<file path="config.mk">
export PLATFORM = asap7
export DESIGN_NAME = multi_counter
export DESIGN_NICKNAME = d
export VERILOG_FILES = /design/src/rtl/multi_counter_pkg.sv /design/src/rtl/multi_counter_channel.sv /design/src/rtl/multi_counter.sv
export SDC_FILE = /design/constraint.sdc
export NUM_CORES = 1
export LEC_CHECK = 0
export ABC_AREA = 1
export BUFFER_PORTS_ARGS = -buffer_cell BUFx2_ASAP7_75t_R
export CAP_MARGIN = 20
export CORE_MARGIN = 1
export CORE_UTILIZATION = 30
export CORNER = WC
export CTS_CLUSTER_DIAMETER = 25
export CTS_CLUSTER_SIZE = 40
export DETAILED_ROUTE_END_ITERATION = 7
export PLACE_DENSITY = 0.49
export SLEW_MARGIN = 25
export SYNTH_ARGS = -nofsm -noshare
export SYNTH_HDL_FRONTEND = slang
export SYNTH_HIERARCHICAL = 1
export SYNTH_MINIMUM_KEEP_SIZE = 0
export SYNTH_SLANG_ARGS = --single-unit
export TNS_END_PERCENT = 30
</file>
<file path="constraint.sdc">
# times in ps, capacitances in fF
create_clock -name clk -period 1175 [get_ports clk]
set_input_delay 117.5 -clock clk [delete_from_list [all_inputs] [get_ports clk]]
set_output_delay 117.5 -clock clk [all_outputs]
set_load 2 [all_outputs]
</file>
<file path="src/rtl/multi_counter_pkg.sv">
// multi_counter_pkg
//   Shared types and defaults for the multi_counter bank.
//   mode_e    : per-channel terminal behaviour (WRAP / SAT)
//   DEFAULT_* : default WIDTH / NUM_CH used by the top level
//   ch_slice  : LSB index of channel `ch` inside a packed NUM_CH*WIDTH bus
package multi_counter_pkg;

    typedef enum logic {
        MODE_WRAP = 1'b0,
        MODE_SAT  = 1'b1
    } mode_e;

    localparam int DEFAULT_WIDTH  = 8;
    localparam int DEFAULT_NUM_CH = 4;

    function automatic int ch_slice(input int ch, input int width);
        return ch * width;
    endfunction

endpackage

</file>
<file path="src/rtl/multi_counter_channel.sv">
// counter_channel
//   One counter channel: count/limit/mode registers, step logic and the
//   sticky ovf/udf flags. term_evt is the combinational terminal event of
//   the step taken this cycle; the top registers it into tc and, in the
//   cascaded build, chains it into the next channel's step enable.
//   Ports:
//     clk, rst        clock, synchronous active-high reset
//     step_en         count step request (already gated by cascade, if any)
//     up_dn           1 = up, 0 = down
//     load, load_data synchronous load (clamped to the current limit)
//     cfg_wr          write cfg_limit / cfg_mode into this channel
//     ovf_clr         clears both sticky flags (a same-cycle set wins)
//     count, ovf, udf registered state
//     term_evt        combinational terminal event
module counter_channel
    import multi_counter_pkg::*;
#(
    parameter int WIDTH = DEFAULT_WIDTH
) (
    input  logic             clk,
    input  logic             rst,
    input  logic             step_en,
    input  logic             up_dn,
    input  logic             load,
    input  logic [WIDTH-1:0] load_data,
    input  logic             cfg_wr,
    input  logic [WIDTH-1:0] cfg_limit,
    input  logic             cfg_mode,
    input  logic             ovf_clr,
    output logic [WIDTH-1:0] count,
    output logic             ovf,
    output logic             udf,
    output logic             term_evt
);

    logic [WIDTH-1:0] limit;
    mode_e            mode;
    logic [WIDTH-1:0] count_nxt;
    logic             ovf_evt;
    logic             udf_evt;

    always_comb begin
        count_nxt = count;
        ovf_evt   = 1'b0;
        udf_evt   = 1'b0;
        if (load) begin
            count_nxt = (load_data > limit) ? limit : load_data;
        end else if (step_en) begin
            if (up_dn) begin
                if (count < limit) begin
                    count_nxt = count + WIDTH'(1);
                end else begin
                    ovf_evt   = 1'b1;
                    count_nxt = (mode == MODE_SAT) ? limit : '0;
                end
            end else begin
                // Above-limit counts (after a limit was lowered) are only
                // clamped on a down step; that is not a terminal event.
                if (count > limit) begin
                    count_nxt = limit;
                end else if (count == '0) begin
                    udf_evt   = 1'b1;
                    count_nxt = (mode == MODE_SAT) ? '0 : limit;
                end else begin
                    count_nxt = count - WIDTH'(1);
                end
            end
        end
        term_evt = ovf_evt | udf_evt;
    end

    always_ff @(posedge clk) begin
        if (rst) begin
            count <= '0;
            ovf   <= 1'b0;
            udf   <= 1'b0;
            limit <= '1;
            mode  <= MODE_WRAP;
        end else begin
            count <= count_nxt;
            ovf   <= ovf_evt | (ovf & ~ovf_clr);
            udf   <= udf_evt | (udf & ~ovf_clr);
            if (cfg_wr) begin
                limit <= cfg_limit;
                mode  <= mode_e'(cfg_mode);
            end
        end
    end

endmodule

</file>
<file path="src/rtl/multi_counter.sv">
// multi_counter
//   Bank of NUM_CH independent up/down counters sharing WIDTH, with
//   per-channel modulo limit, WRAP/SAT mode, registered one-cycle tc and
//   sticky ovf/udf flags. Configuration is written one channel at a time.
//   Optional build macro: MULTI_COUNTER_CASCADE_EN -- channel i (i>=1) only
//   steps when en[i] is set and channel i-1 has a terminal event in the
//   same cycle (zero-latency chain). Undefined: channels are independent.
//   Ports:
//     clk, rst                      clock, synchronous active-high reset
//     en, up_dn, load, ovf_clr      per-channel controls (NUM_CH bits)
//     load_data                     channel i at [i*WIDTH +: WIDTH]
//     cfg_we, cfg_ch, cfg_limit,
//     cfg_mode                      configuration write port
//     count                         current counts, same packing as load_data
//     tc, ovf, udf                  per-channel status
module multi_counter
    import multi_counter_pkg::*;
#(
    parameter  int WIDTH  = DEFAULT_WIDTH,
    parameter  int NUM_CH = DEFAULT_NUM_CH,
    localparam int CH_W   = (NUM_CH > 1) ? $clog2(NUM_CH) : 1
) (
    input  logic                    clk,
    input  logic                    rst,
    input  logic [NUM_CH-1:0]       en,
    input  logic [NUM_CH-1:0]       up_dn,
    input  logic [NUM_CH-1:0]       load,
    input  logic [NUM_CH*WIDTH-1:0] load_data,
    input  logic                    cfg_we,
    input  logic [CH_W-1:0]         cfg_ch,
    input  logic [WIDTH-1:0]        cfg_limit,
    input  logic                    cfg_mode,
    input  logic [NUM_CH-1:0]       ovf_clr,
    output logic [NUM_CH*WIDTH-1:0] count,
    output logic [NUM_CH-1:0]       tc,
    output logic [NUM_CH-1:0]       ovf,
    output logic [NUM_CH-1:0]       udf
);

    logic [NUM_CH-1:0] step_en;
    logic [NUM_CH-1:0] term_evt;

    for (genvar i = 0; i < NUM_CH; i++) begin : g_ch
        logic cfg_wr;

        // Exact compare against each channel index: any cfg_ch value that
        // matches no channel simply writes nothing.
        assign cfg_wr = cfg_we && (cfg_ch == CH_W'(i));

`ifdef MULTI_COUNTER_CASCADE_EN
        if (i == 0) begin : g_head
            assign step_en[i] = en[i];
        end else begin : g_link
            assign step_en[i] = en[i] & term_evt[i-1];
        end
`else
        assign step_en[i] = en[i];
`endif

        counter_channel #(
            .WIDTH (WIDTH)
        ) u_channel (
            .clk       (clk),
            .rst       (rst),
            .step_en   (step_en[i]),
            .up_dn     (up_dn[i]),
            .load      (load[i]),
            .load_data (load_data[ch_slice(i, WIDTH) +: WIDTH]),
            .cfg_wr    (cfg_wr),
            .cfg_limit (cfg_limit),
            .cfg_mode  (cfg_mode),
            .ovf_clr   (ovf_clr[i]),
            .count     (count[ch_slice(i, WIDTH) +: WIDTH]),
            .ovf       (ovf[i]),
            .udf       (udf[i]),
            .term_evt  (term_evt[i])
        );
    end

    always_ff @(posedge clk) begin
        if (rst) begin
            tc <= '0;
        end else begin
            tc <= term_evt;
        end
    end

endmodule

</file>
---- Yosys cells after proc, flatten, opt, wreduce, memory -nomap -nowiden ----
Cells that the tools add are included.
storage, ports and cells
  register bits ........................... 80
  bits in latches ......................... 0
  bits in writable memories ............... 0
  bits in read-only memories .............. 0
  input port bits ......................... 62
  memories kept ........................... 0
cells by class
  add/sub/neg operators ................... 8
  $mul .................................... 0
  divide/modulo/power cells ............... 0
  order comparisons ....................... 12
  equal/unequal tests ..................... 3
  shifts and indexed selects .............. 0
  muxes and demuxes ....................... 72
  bitwise operators ....................... 24
  reductions and logical operators ........ 13
operators with widths
  cell                   number
  $mux W8                36
  $gt A8 B8 Y1           8
  $mux W1                36
  $add A8 B1 Y8 const B  4
  $logic_not A8 Y1       4
  $lt A8 B8 Y1           4
  $sub A8 B1 Y8 const B  4
  $or A1 B1 Y1           12
  $and A1 B1 Y1          8
  $reduce_bool A2 Y1     4
  $eq A2 B2 Y1 const B   2
  $logic_and A1 B1 Y1    4
  $not A1 Y1             4
  $eq A2 B1 Y1 const B   1
  $logic_not A2 Y1       1

---- Longest topological paths before layout ----
Gate-level depths: netlist (run 1).
  depth in word-level cells ............... 7
  depth in mapped cells ................... 12

---- By module ----
Netlist (run 1), hierarchy kept.
by module, submodules not included
  module                                    instances  cells an instance  area each (um^2)  seq. area each (um^2)
  counter_channel at g_ch[0].u_channel ...  3          315                35.619            5.540
  counter_channel at g_ch[3].u_channel      1          350                38.579            5.540
  multi_counter                             1          23                 2.624             1.166

---- Least setup slack after synthesis (run 1) ----
No wires, ideal clock.
  path type ............................... register to register
  from .................................... reg g_ch[3].u_channel.count[7]
  to ...................................... reg g_ch[3].u_channel.count[0]
  setup time .............................. 10.3 ps
  arrival ................................. 474.2 ps
  required time ........................... 1164.7 ps
  setup slack ............................. 690.5 ps
  stages on the path, launching flop included .. 11
  period minus slack after synthesis ...... 484.5 ps
  cell sequence ........................... DFFHQNx1 BUFx12f XNOR2x1 NAND2x2 NOR2x1 AOI21x1 NOR2x2 INVx6 AOI21x1 NAND2x1 AOI21x1
between the ends
  longest elaborated chain between the ends .. 6
  elaborated cells between the ends (all ways) .. 9
ends and longest elaborated chain
  element                                               line                         RTL
  from (decl)                                           multi_counter_channel.sv:30  output logic [WIDTH-1:0] count,
  from (signal assigned)                                multi_counter_channel.sv:80  count <= count_nxt;
  branches (longest 3 deep; another with $gt A8 B8 Y1)  -
  $mux W8 *                                             multi_counter_channel.sv:49  if (up_dn) begin
  $mux W8 *                                             multi_counter_channel.sv:48  end else if (step_en) begin
  $mux W8 *                                             multi_counter_channel.sv:46  if (load) begin
Every way passes the cells marked *. The select of a mux whose other input is x is not followed.
A chain may end at the register's enable or synchronous reset.

---- Final worst setup path (run 1) ----
Same ends and word-level chain as after synthesis.

==> qor.csv, run 1 <==
stage,metric,value,unit
setup_path,CP max FO,11,
logic_synthesis,Synth area leaders,"DFFHQNx1, AOI21x1, NAND2x1",
routing,DR DRC count,0,
floorplanning,Ports,106,
timing,setup violators final,0,
setup_path,Critical path buffers and inverters,3,
logic_synthesis,Syn Area/Cell,0.112,um^2
clocking,later-pin clock latency in the skew report,80,ps
place,buffers added on ports,105,
routing,DR vias,10427,
global_routing,number of global-route vias before repair,9969,
timing,Final Cycle Share,0.523,
floorplanning,Core Region,484,um^2
global_routing,GRT M2 Usage,0.172,
cells_and_area,non-filler instance count after layout,1541,
clocking,clock sink count,80,
clocking,CTS Buf Count,9,
place,post-DP HPWL,2780,um
pwr,power per cell area,1520,nW/um^2
clocking,post-CTS setup buffers,0,
cells_and_area,area grow syn2layout,4.94,%
floorplanning,Die X,24.2,um
logic_synthesis,Synth top area share,0.158,
timing,fmax,1630,MHz
flow_run,Max-Cap Viols,0,
timing,RSZ-0062 raised after global routing,no,
clocking,# resized after CTS,0,
clocking,clock root cell,BUFx8,
clocking,CTS tree,done,
cells_and_area,final core area utilization,0.321,
timing,crit path time final,614,ps
clocking,hold_buf cts,0,
global_routing,largest net degree at the start of global routing,45,
floorplanning,row cnt,81,
setup_path,r2r setup slk,561,ps
timing,Hold Slack,78.5,ps
logic_synthesis,most frequent cell after synthesis,NAND2x1,
setup_path,slowest cell delay on critical path,166,ps
timing,Worst slew margin,0.324,
setup_path,"CP delay by family, top",flip-flops,
routing,DR vias/cell,6.77,
cells_and_area,ant diodes,0,
timing,clock skew,4.21,ps
global_routing,M4 GRT Util,0.0171,
routing,Final ANT Viol Nets,0,
floorplanning,Die ar.,586,um^2
timing,Max Slew Vio Count,0,
routing,Wirelength per Cell,2.25,um
logic_synthesis,ys flop type,DFFHQNx1,
timing,final hold viol count,0,
cells_and_area,layout net count,1436,
setup_path,critical path launch point type,flop,
global_routing,M3 Usage GRT,0.144,
place,GPL Wtd Cong,0.548,
global_routing,"Most Used Layer, Global Route",M2,
global_routing,grt ovf,0,
logic_synthesis,post-synth top area cell,DFFHQNx1,
routing,final WL,3460,um
logic_synthesis,cell area after synthesis,148,um^2
pwr,LEAKAGE,1.75,uW
logic_synthesis,post-synthesis cell type count,34,
logic_synthesis,register area share after synthesis,0.158,
clocking,H-tree depth,3,
clocking,clk buf depth,2,
logic_synthesis,most frequent cells after synthesis,"NAND2x1, AOI21x1, NOR2x1",
logic_synthesis,synthesized net count,1380,
setup_path,CP required,1248,ps
logic_synthesis,"FF+latch count, synth",80,
logic_synthesis,asr flop ratio synth,0,
hold_path,Hold WC Path Type,in2reg,
routing,Iteration-0 DRC Markers,147,
global_routing,first-pass GRT wire length,5370,um
run_status,status,finished clean,
logic_synthesis,post-synthesis cell count,1318,
setup_path,crit-path cells,INVx4 -> NOR2x1 -> INVx1 -> OAI21x1 -> OAI21x1 -> AOI21x1 -> NOR2x2 -> INVx6 -> AOI21x1 -> NAND2x1 -> AOI21x1,
floorplanning,Initial Utilization,0.306,
place,Placed Cells,1523,
timing,Worst-Margin Slew,216,ps
routing,DRT Pass-1 Iters,4,
timing,Fin Setup TNS,0,ps
logic_synthesis,synth warn,36,
setup_path,Crit. End Element,flop,
cells_and_area,share of layout cells above drive strength 1,0.249,
pwr,peak supply drop,0.558,mV
clocking,Clock transition at path regs,26,ps
setup_path,"Slowest-stage cell, CP",DFFHQNx1,
setup_path,signal arrival time at the worst endpoint,687,ps
setup_path,CP Class,reg2reg,
setup_path,CP most frequent cell,AOI21x1,
global_routing,Tot GR Track Use,0.0725,
floorplanning,die span in y,24.2,um
-- per-layer routing --
metal	up-vias	wire length (um)	share of wire
M1	4298	-	-
M2	5738	1540	0.45
M3	321	1660	0.48
M4	70	163	0.047
M5	0	104	0.030
M6	0	0	0
M7	-	0	0
-- final timing paths --
path / from / endpoint / cells past startpoint
setup / recovery: g_ch[3].u_channel/count[7] / g_ch[3].u_channel/count[0] / 11
hold / removal: ovf_clr[0] / g_ch[0].u_channel/udf / 4
setup reg to reg: g_ch[3].u_channel/count[7] / g_ch[3].u_channel/count[0] / 11
hold reg to reg: g_ch[3].u_channel/udf / g_ch[3].u_channel/udf / 3
-- through the flow --
stage	power (uW)	instance area, um^2	setup WS (ps)
final	237	155	561
after global routing	247	155	528
after global placement	185	152	574
after detailed placement	185	153	564
after CTS	239	155	561
after floorplan	172	148	691
-- cells by family (layout without fill, tap and decap cells) --
logic type,count (synthesis),after routing,share of synthesized area
flip-flops,80,80,0.158
buffers and inverters,252,313,0.121
AND/OR/NAND/NOR,472,472,0.305
adder cells (fa/ha/maj),5,5,0.00443
XOR/XNOR,79,79,0.0875
AO/OA/AOI/OAI,430,430,0.325
-- flip-flops by register name, summed over array words and instances, names as in the netlist --
signal	cells
g_ch.u_channel/mode	4
g_ch.u_channel/limit	32
tc	4
g_ch.u_channel/udf	4
g_ch.u_channel/ovf	4
g_ch.u_channel/count	32
-- worst reg2reg max path, stage delays in order (launching register included) --
cell and delay, ps:
DFFHQNx1 166, INVx4 60, NOR2x1 41, INVx1 26
OAI21x1 17, OAI21x1 24, AOI21x1 80, NOR2x2 91
INVx6 38, AOI21x1 22, NAND2x1 25, AOI21x1 18
-- final cells by class --
cell class,count,area (um^2)
inverters,178,8.89
clock inverters,1,0.0729
fillers,2423,329
multi-input cells,986,107
well taps,162,4.72
flip-flops and latches,80,23.3
clock buffers,15,2.36
repair buffers,119,9.13
-- where the power goes --
group          total (uW)  internal [uW]  leakage (uW)  switching, uW
sequential           81.0           69.0         0.239           11.7
clock                54.3           29.9        0.0449           24.4
combinational         101           42.6          1.46           57.4
total                 237            141          1.75           93.5
-- layout by cell type, fill, tap and decap left out, types with 5 or more instances in the layout --
master and count:
NAND2x1 191, AOI21x1 176, NOR2x1 154, OAI21x1 141
INVx1 138, BUFx2 111, DFFHQNx1 80, AO21x1 62
XOR2x2 45, AND2x2 42, OA21x2 41, NAND3x1 26
INVx2 16, INVx3 16, AND3x1 16, NOR3x1 14
XNOR2x2 14, NAND2x2 12, XOR2x1 12, BUFx8 9
OAI22x1 9, XNOR2x1 8, INVx4 7, BUFx4f 6
OR3x1 5, MAJx2 5, OR2x2 5
Power figures use the tool's default switching activity.
==> inputs of run 2 (changes only) <==
Clock period 1175 ps to 640 ps, I/O delays scaled along.
==> qor.csv, run 2 (synthesized netlist as in run 1, its figures left out) <==
stage,metric,value,unit,change
pwr,peak supply drop,1.34,mV,+140%
setup_path,crit-path cells,XNOR2x1 -> AND2x2 -> NAND2x1 -> OAI21x1 -> INVx1 -> OR3x1 -> NAND2x1 -> INVx1 -> NOR2x1,,
timing,Max Slew Vio Count,0,,unchanged
floorplanning,die span in y,24.2,um,unchanged
global_routing,Tot GR Track Use,0.0743,,+0.00177
pwr,Logic pwr share,0.420,,-0.009
routing,M2 WL,1530,um,-0.52%
setup_path,"CP delay by family, top",simple AND/OR/NAND/NOR gates,,
timing,final hold viol count,0,,unchanged
timing,fmax,1900,MHz,+17%
setup_path,CP max FO,11,,unchanged
routing,Iteration-0 DRC Markers,91,,-38%
floorplanning,Die ar.,586,um^2,unchanged
clocking,clock root cell,BUFx8,,
clocking,hold_buf cts,0,,unchanged
clocking,# resized after CTS,0,,unchanged
clocking,CTS tree,done,,
routing,final WL,3520,um,+1.6%
pwr,LEAKAGE,1.78,uW,+1.9%
hold_path,Hold WC Path Type,in2reg,,
cells_and_area,layout net count,1450,,+0.97%
setup_path,CP Class,reg2reg,,
setup_path,CP required,706,ps,-543 ps
clocking,clk buf depth,2,,unchanged
place,GPL Wtd Cong,0.551,,+0.68%
clocking,clock sink count,80,,unchanged
cells_and_area,most frequent cells in the layout,"NAND2x1, AOI21x1, NOR2x1",,
setup_path,Crit. End Element,flop,,
timing,crit path time final,526,ps,-88.5 ps
pwr,power per cell area,2860,nW/um^2,+87%
global_routing,first-pass GRT wire length,5470,um,+1.9%
place,dpl ws,114,ps,-450 ps
clocking,post-CTS setup buffers,0,,unchanged
timing,Final Cycle Share,0.821,,+0.299
cells_and_area,"commonest non-fill, non-tap cell in the layout",NAND2x1,,
timing,Worst slew margin,0.277,,-0.0471
place,buffers added on ports,105,,unchanged
routing,DR vias/cell,6.79,,+0.40%
routing,DR DRC count,0,,unchanged
routing,Wirelength per Cell,2.26,um,+0.73%
routing,DRT Pass-1 Iters,4,,unchanged
clocking,Clock transition at path regs,28,ps,+2 ps
timing,clock skew,4.75,ps,+0.544 ps
place,post-DP HPWL,2850,um,+2.7%
routing,Final ANT Viol Nets,0,,unchanged
flow_run,Max-Cap Viols,0,,unchanged
global_routing,largest net degree at the start of global routing,51,,+13%
floorplanning,Ports,106,,unchanged
global_routing,grt ovf,0,,unchanged
cells_and_area,ant diodes,0,,unchanged
floorplanning,Die X,24.2,um,unchanged
floorplanning,Initial Utilization,0.306,,unchanged
timing,setup violators final,0,,unchanged
routing,M4 WL,196,um,+20%
timing,Fin Setup TNS,0,ps,unchanged
pwr,Reg power frac,0.325,,-0.017
floorplanning,Core Region,484,um^2,unchanged
clocking,CTS Buf Count,9,,unchanged
setup_path,"Slowest-stage cell, CP",DFFHQNx1,,
timing,Worst-Margin Slew,231,ps,+15.1 ps
clocking,H-tree depth,3,,unchanged
routing,DR vias,10564,,+1.3%
pwr,switching share of power,0.386,,-0.00892
setup_path,critical path launch point type,flop,,
pwr,Clk pwr share,0.255,,+0.026
pwr,Pint,274,uW,+93%
clocking,later-pin clock latency in the skew report,81,ps,+2 ps
timing,Setup WS post-layout,114,ps,-447 ps
timing,RSZ-0062 raised after global routing,no,,
cells_and_area,FILL cells,2412,,-0.45%
global_routing,number of global-route vias before repair,10079,,+1.1%
floorplanning,row cnt,81,,unchanged
setup_path,signal arrival time at the worst endpoint,591,ps,-96 ps
run_status,status,finished clean,,
pwr,NetSw,173,uW,+85%
routing,WL M3,1710,um,+3.2%
cells_and_area,biggest regs,"g_ch.u_channel/count (32), g_ch.u_channel/limit (32)",,
cells_and_area,area grow syn2layout,6.13,%,
cells_and_area,share of layout cells above drive strength 1,0.256,,+0.00755
setup_path,Critical path buffers and inverters,2,,-1
setup_path,slowest cell delay on critical path,139,ps,-27 ps
run 2: cell types whose count changed in the layout (fill, tap and decap cells not counted), sizes merged:
cell / previous run / this run
BUF: 134 / 147
INV: 179 / 180
run 2: layout make-up:
class	count	area (um^2)	share of cell area
clock buffer	14	2.74	0.0174
clock inverter	2	0.146	0.000928
multi-input combinational	986	107	0.680
timing repair buffer	133	10.4	0.0663
tap	162	4.72	0.0301
inverter	178	8.89	0.0566
sequential	80	23.3	0.148
run 2: routing by layer:
metal  vias to the layer above  share of wire  GRT usage
M1                        4329              -          -
M2                        5841           0.44      0.176
M3                         326           0.49      0.149
M4                          68          0.056     0.0199
M5                           0          0.023     0.0150
M6                           0              0          0
M7                           -              0          0
run 2: worst min-delay path: cells and delay by family:
kind | cells | cell delay [ps]
buffers and inverters | 2 | 31
AND/OR/NAND/NOR | 1 | 16
AO/OA/AOI/OAI | 1 | 14
run 2: final timing paths:
kind,startpoint,depth (start not counted),slack (ps),to
worst max-delay path,g_ch[1].u_channel/count[4],9,114,tc[1]
worst min-delay path,ovf_clr[3],4,23,g_ch[3].u_channel/udf
worst min register to register,g_ch[3].u_channel/udf,3,102,g_ch[3].u_channel/udf
worst max register to register,g_ch[1].u_channel/count[4],9,114,tc[1]
run 2: metrics by stage:
stage | instance area (um^2) | hold slack [ps] | utilization | cells | power (uW)
floorplan | 148 | 58.9 | - | 1318 | 314
global placement | 153 | 102 | 0.316 | 1533 | 339
detailed placement | 154 | 102 | 0.317 | 1537 | 339
CTS | 157 | 17.6 | 0.323 | 1553 | 453
global route | 157 | 18.3 | 0.325 | 1555 | 468
finish | 157 | 22.9 | 0.325 | 1555 | 449
run 2: power groups by stage:
stage | clock network [uW] | logic [uW] | registers, uW
CTS | 117 | 190 | 146
floorplan | 0 | 176 | 138
detailed placement | 0 | 189 | 150
finish | 114 | 188 | 146
global placement | 0 | 188 | 150
global route | 121 | 200 | 147
==> inputs of run 3 (changes only) <==
Clock period 640 ps to 515 ps, I/O delays scaled along.
==> qor.csv, run 3 (synthesized netlist as in run 1, its figures left out) <==
stage,metric,value,unit,change
run_status,status,finished clean,,
timing,crit path time final,491,ps,-34.3 ps
setup_path,Crit. End Element,flop,,
place,GPL Wtd Cong,0.562,,+1.8%
setup_path,"CP delay by family, top",simple AND/OR/NAND/NOR gates,,
routing,Iteration-0 DRC Markers,130,,+43%
setup_path,CP Class,reg2reg,,
global_routing,largest net degree at the start of global routing,43,,-16%
clocking,CTS Buf Count,9,,unchanged
cells_and_area,share of layout cells above drive strength 1,0.282,,+0.0258
timing,setup violators final,0,,unchanged
setup_path,Critical path buffers and inverters,2,,unchanged
clocking,clock root cell,BUFx8,,
timing,Worst-Margin Slew,225,ps,-6.49 ps
clocking,Clock transition at path regs,26,ps,-2 ps
timing,Max Slew Vio Count,0,,unchanged
routing,Final ANT Viol Nets,0,,unchanged
setup_path,launch point of the critical path,g_ch[1].u_channel/count[1],,
timing,clock skew,5.17,ps,+0.414 ps
global_routing,grt ovf,0,,unchanged
routing,DR DRC count,0,,unchanged
global_routing,Tot GR Track Use,0.0748,,+0.000531
global_routing,first-pass GRT wire length,5510,um,+0.71%
floorplanning,Ports,106,,unchanged
pwr,Logic pwr share,0.452,,+0.032
pwr,power per cell area,3380,nW/um^2,+18%
setup_path,crit-path cells,NAND2x1 -> NOR2x1 -> NAND3x1 -> NOR3x1 -> INVx1 -> OR4x1 -> NAND2x1 -> INVx1 -> NOR2x1,,
clocking,# resized after CTS,0,,unchanged
setup_path,slowest cell delay on critical path,103,ps,-37 ps
cells_and_area,layout net count,1501,,+3.5%
floorplanning,Die X,24.2,um,unchanged
clocking,clk buf depth,2,,unchanged
routing,M4 WL,188,um,-4.1%
timing,Final Cycle Share,0.954,,+0.133
global_routing,number of global-route vias before repair,10271,,+1.9%
timing,Fin Setup TNS,0,ps,unchanged
routing,DR vias/cell,6.65,,-2.0%
cells_and_area,FILL cells,2463,,+2.1%
floorplanning,Core Region,484,um^2,unchanged
place,post-DP HPWL,2920,um,+2.6%
routing,DR vias,10681,,+1.1%
pwr,LEAKAGE,1.84,uW,+3.4%
routing,final WL,3550,um,+0.85%
timing,fmax,2040,MHz,+7.0%
cells_and_area,register area,23.3,um^2,unchanged
timing,Worst slew margin,0.297,,+0.0203
place,buffers added on ports,105,,unchanged
routing,M2 WL,1510,um,-1.5%
pwr,Pint,323,uW,+18%
floorplanning,die span in y,24.2,um,unchanged
clocking,CTS tree,done,,
routing,Wirelength per Cell,2.21,um,-2.3%
floorplanning,Die ar.,586,um^2,unchanged
clocking,clock sink count,80,,unchanged
floorplanning,Initial Utilization,0.306,,unchanged
cells_and_area,area grow syn2layout,8.02,%,
setup_path,signal arrival time at the worst endpoint,553,ps,-39 ps
setup_path,RR Startpoint,g_ch[1].u_channel/count[1],,
cells_and_area,final core area utilization,0.330,,+0.00578
routing,WL M3,1770,um,+3.6%
pwr,switching share of power,0.399,,+0.0134
cells_and_area,"commonest non-fill, non-tap cell in the layout",NAND2x1,,
pwr,Clk pwr share,0.222,,-0.033
pwr,NetSw,216,uW,+25%
cells_and_area,biggest regs,"g_ch.u_channel/count (32), g_ch.u_channel/limit (32)",,
floorplanning,row cnt,81,,unchanged
routing,DRT Pass-1 Iters,3,,-1
setup_path,CP max FO,5,,-6
hold_path,hold_sp,ovf_clr[1],,
pwr,PnR Total Power,541,uW,+21%
cells_and_area,Multi-input gate area,107,um^2,unchanged
flow_run,Max-Cap Viols,0,,unchanged
hold_path,Hold WC Path Type,in2reg,,
timing,RSZ-0062 raised after global routing,no,,
setup_path,"Slowest-stage cell, CP",DFFHQNx1,,
cells_and_area,most frequent cells in the layout,"NAND2x1, AOI21x1, BUFx2",,
cells_and_area,ant diodes,0,,unchanged
clocking,later-pin clock latency in the skew report,81,ps,about the same
clocking,H-tree depth,3,,unchanged
pwr,peak supply drop,1.44,mV,+7.5%
timing,final hold viol count,0,,unchanged
setup_path,critical path launch point type,flop,,
setup_path,r2r setup slk,24,ps,-91 ps
pwr,Reg power frac,0.326,,about the same
setup_path,CP required,577,ps,-129 ps
## run 3: cell count changes in the layout (fill, tap and decap cells not counted), sizes merged
cell / previous run / this run
BUF: 147 / 197
## run 3: layer usage
layer	up-vias	global-route usage	part of all wire
M1	4430	-	-
M2	5856	0.174	0.43
M3	329	0.155	0.50
M4	66	0.0194	0.053
M5	0	0.0135	0.023
M6	0	0	0
M7	-	0	0
## run 3: final cells by class
type / count / share of cell area
Inverter: 178 / 0.0556
Sequential cell: 80 / 0.146
Clock buffer: 13 / 0.0133
Tap cell: 162 / 0.0295
Clock inverter: 2 / 0.000912
Timing Repair Buffer: 184 / 0.0865
Multi-Input combinational cell: 986 / 0.668
## run 3: power by group through the flow
stage                     Clock (uW)  Combinational (uW)  Sequential [uW]
final                            120                 245              176
after global routing             128                 259              178
after CTS                        123                 247              177
after detailed placement           0                 246              182
after global placement             0                 245              182
after floorplan                    0                 218              172
## run 3: worst register-to-register path, delay by kind of cell, from the launching register on
kind | cells | stage delay [ps]
buf+inv | 2 | 62
simple gates | 7 | 308
flops | 1 | 103
## run 3: per-stage QoR
step                      cell area, um^2  hold WS (ps)  instances  worst slack (ps)
final                                 160          11.2       1605              23.8
after detailed placement              158          82.6       1589              16.0
after floorplan                       148          46.4       1318              30.5
after global placement                158          82.0       1589              17.6
after global routing                  160          6.40       1605              2.12
after CTS                             160          6.50       1604              15.9
## run 3: repair_timing
action / in CTS / in global routing
hold buffers: 0 / 0
endpoints found under the setup margin: 0 / 3
setup buffers: 0 / 1
## run 3: worst paths after layout
path	cells after the start	endpoint
worst max-delay path	9	tc[1]
worst min register to register	1	g_ch[3].u_channel/limit[2]
worst min-delay path	4	g_ch[1].u_channel/udf
worst max register to register	9	tc[1]
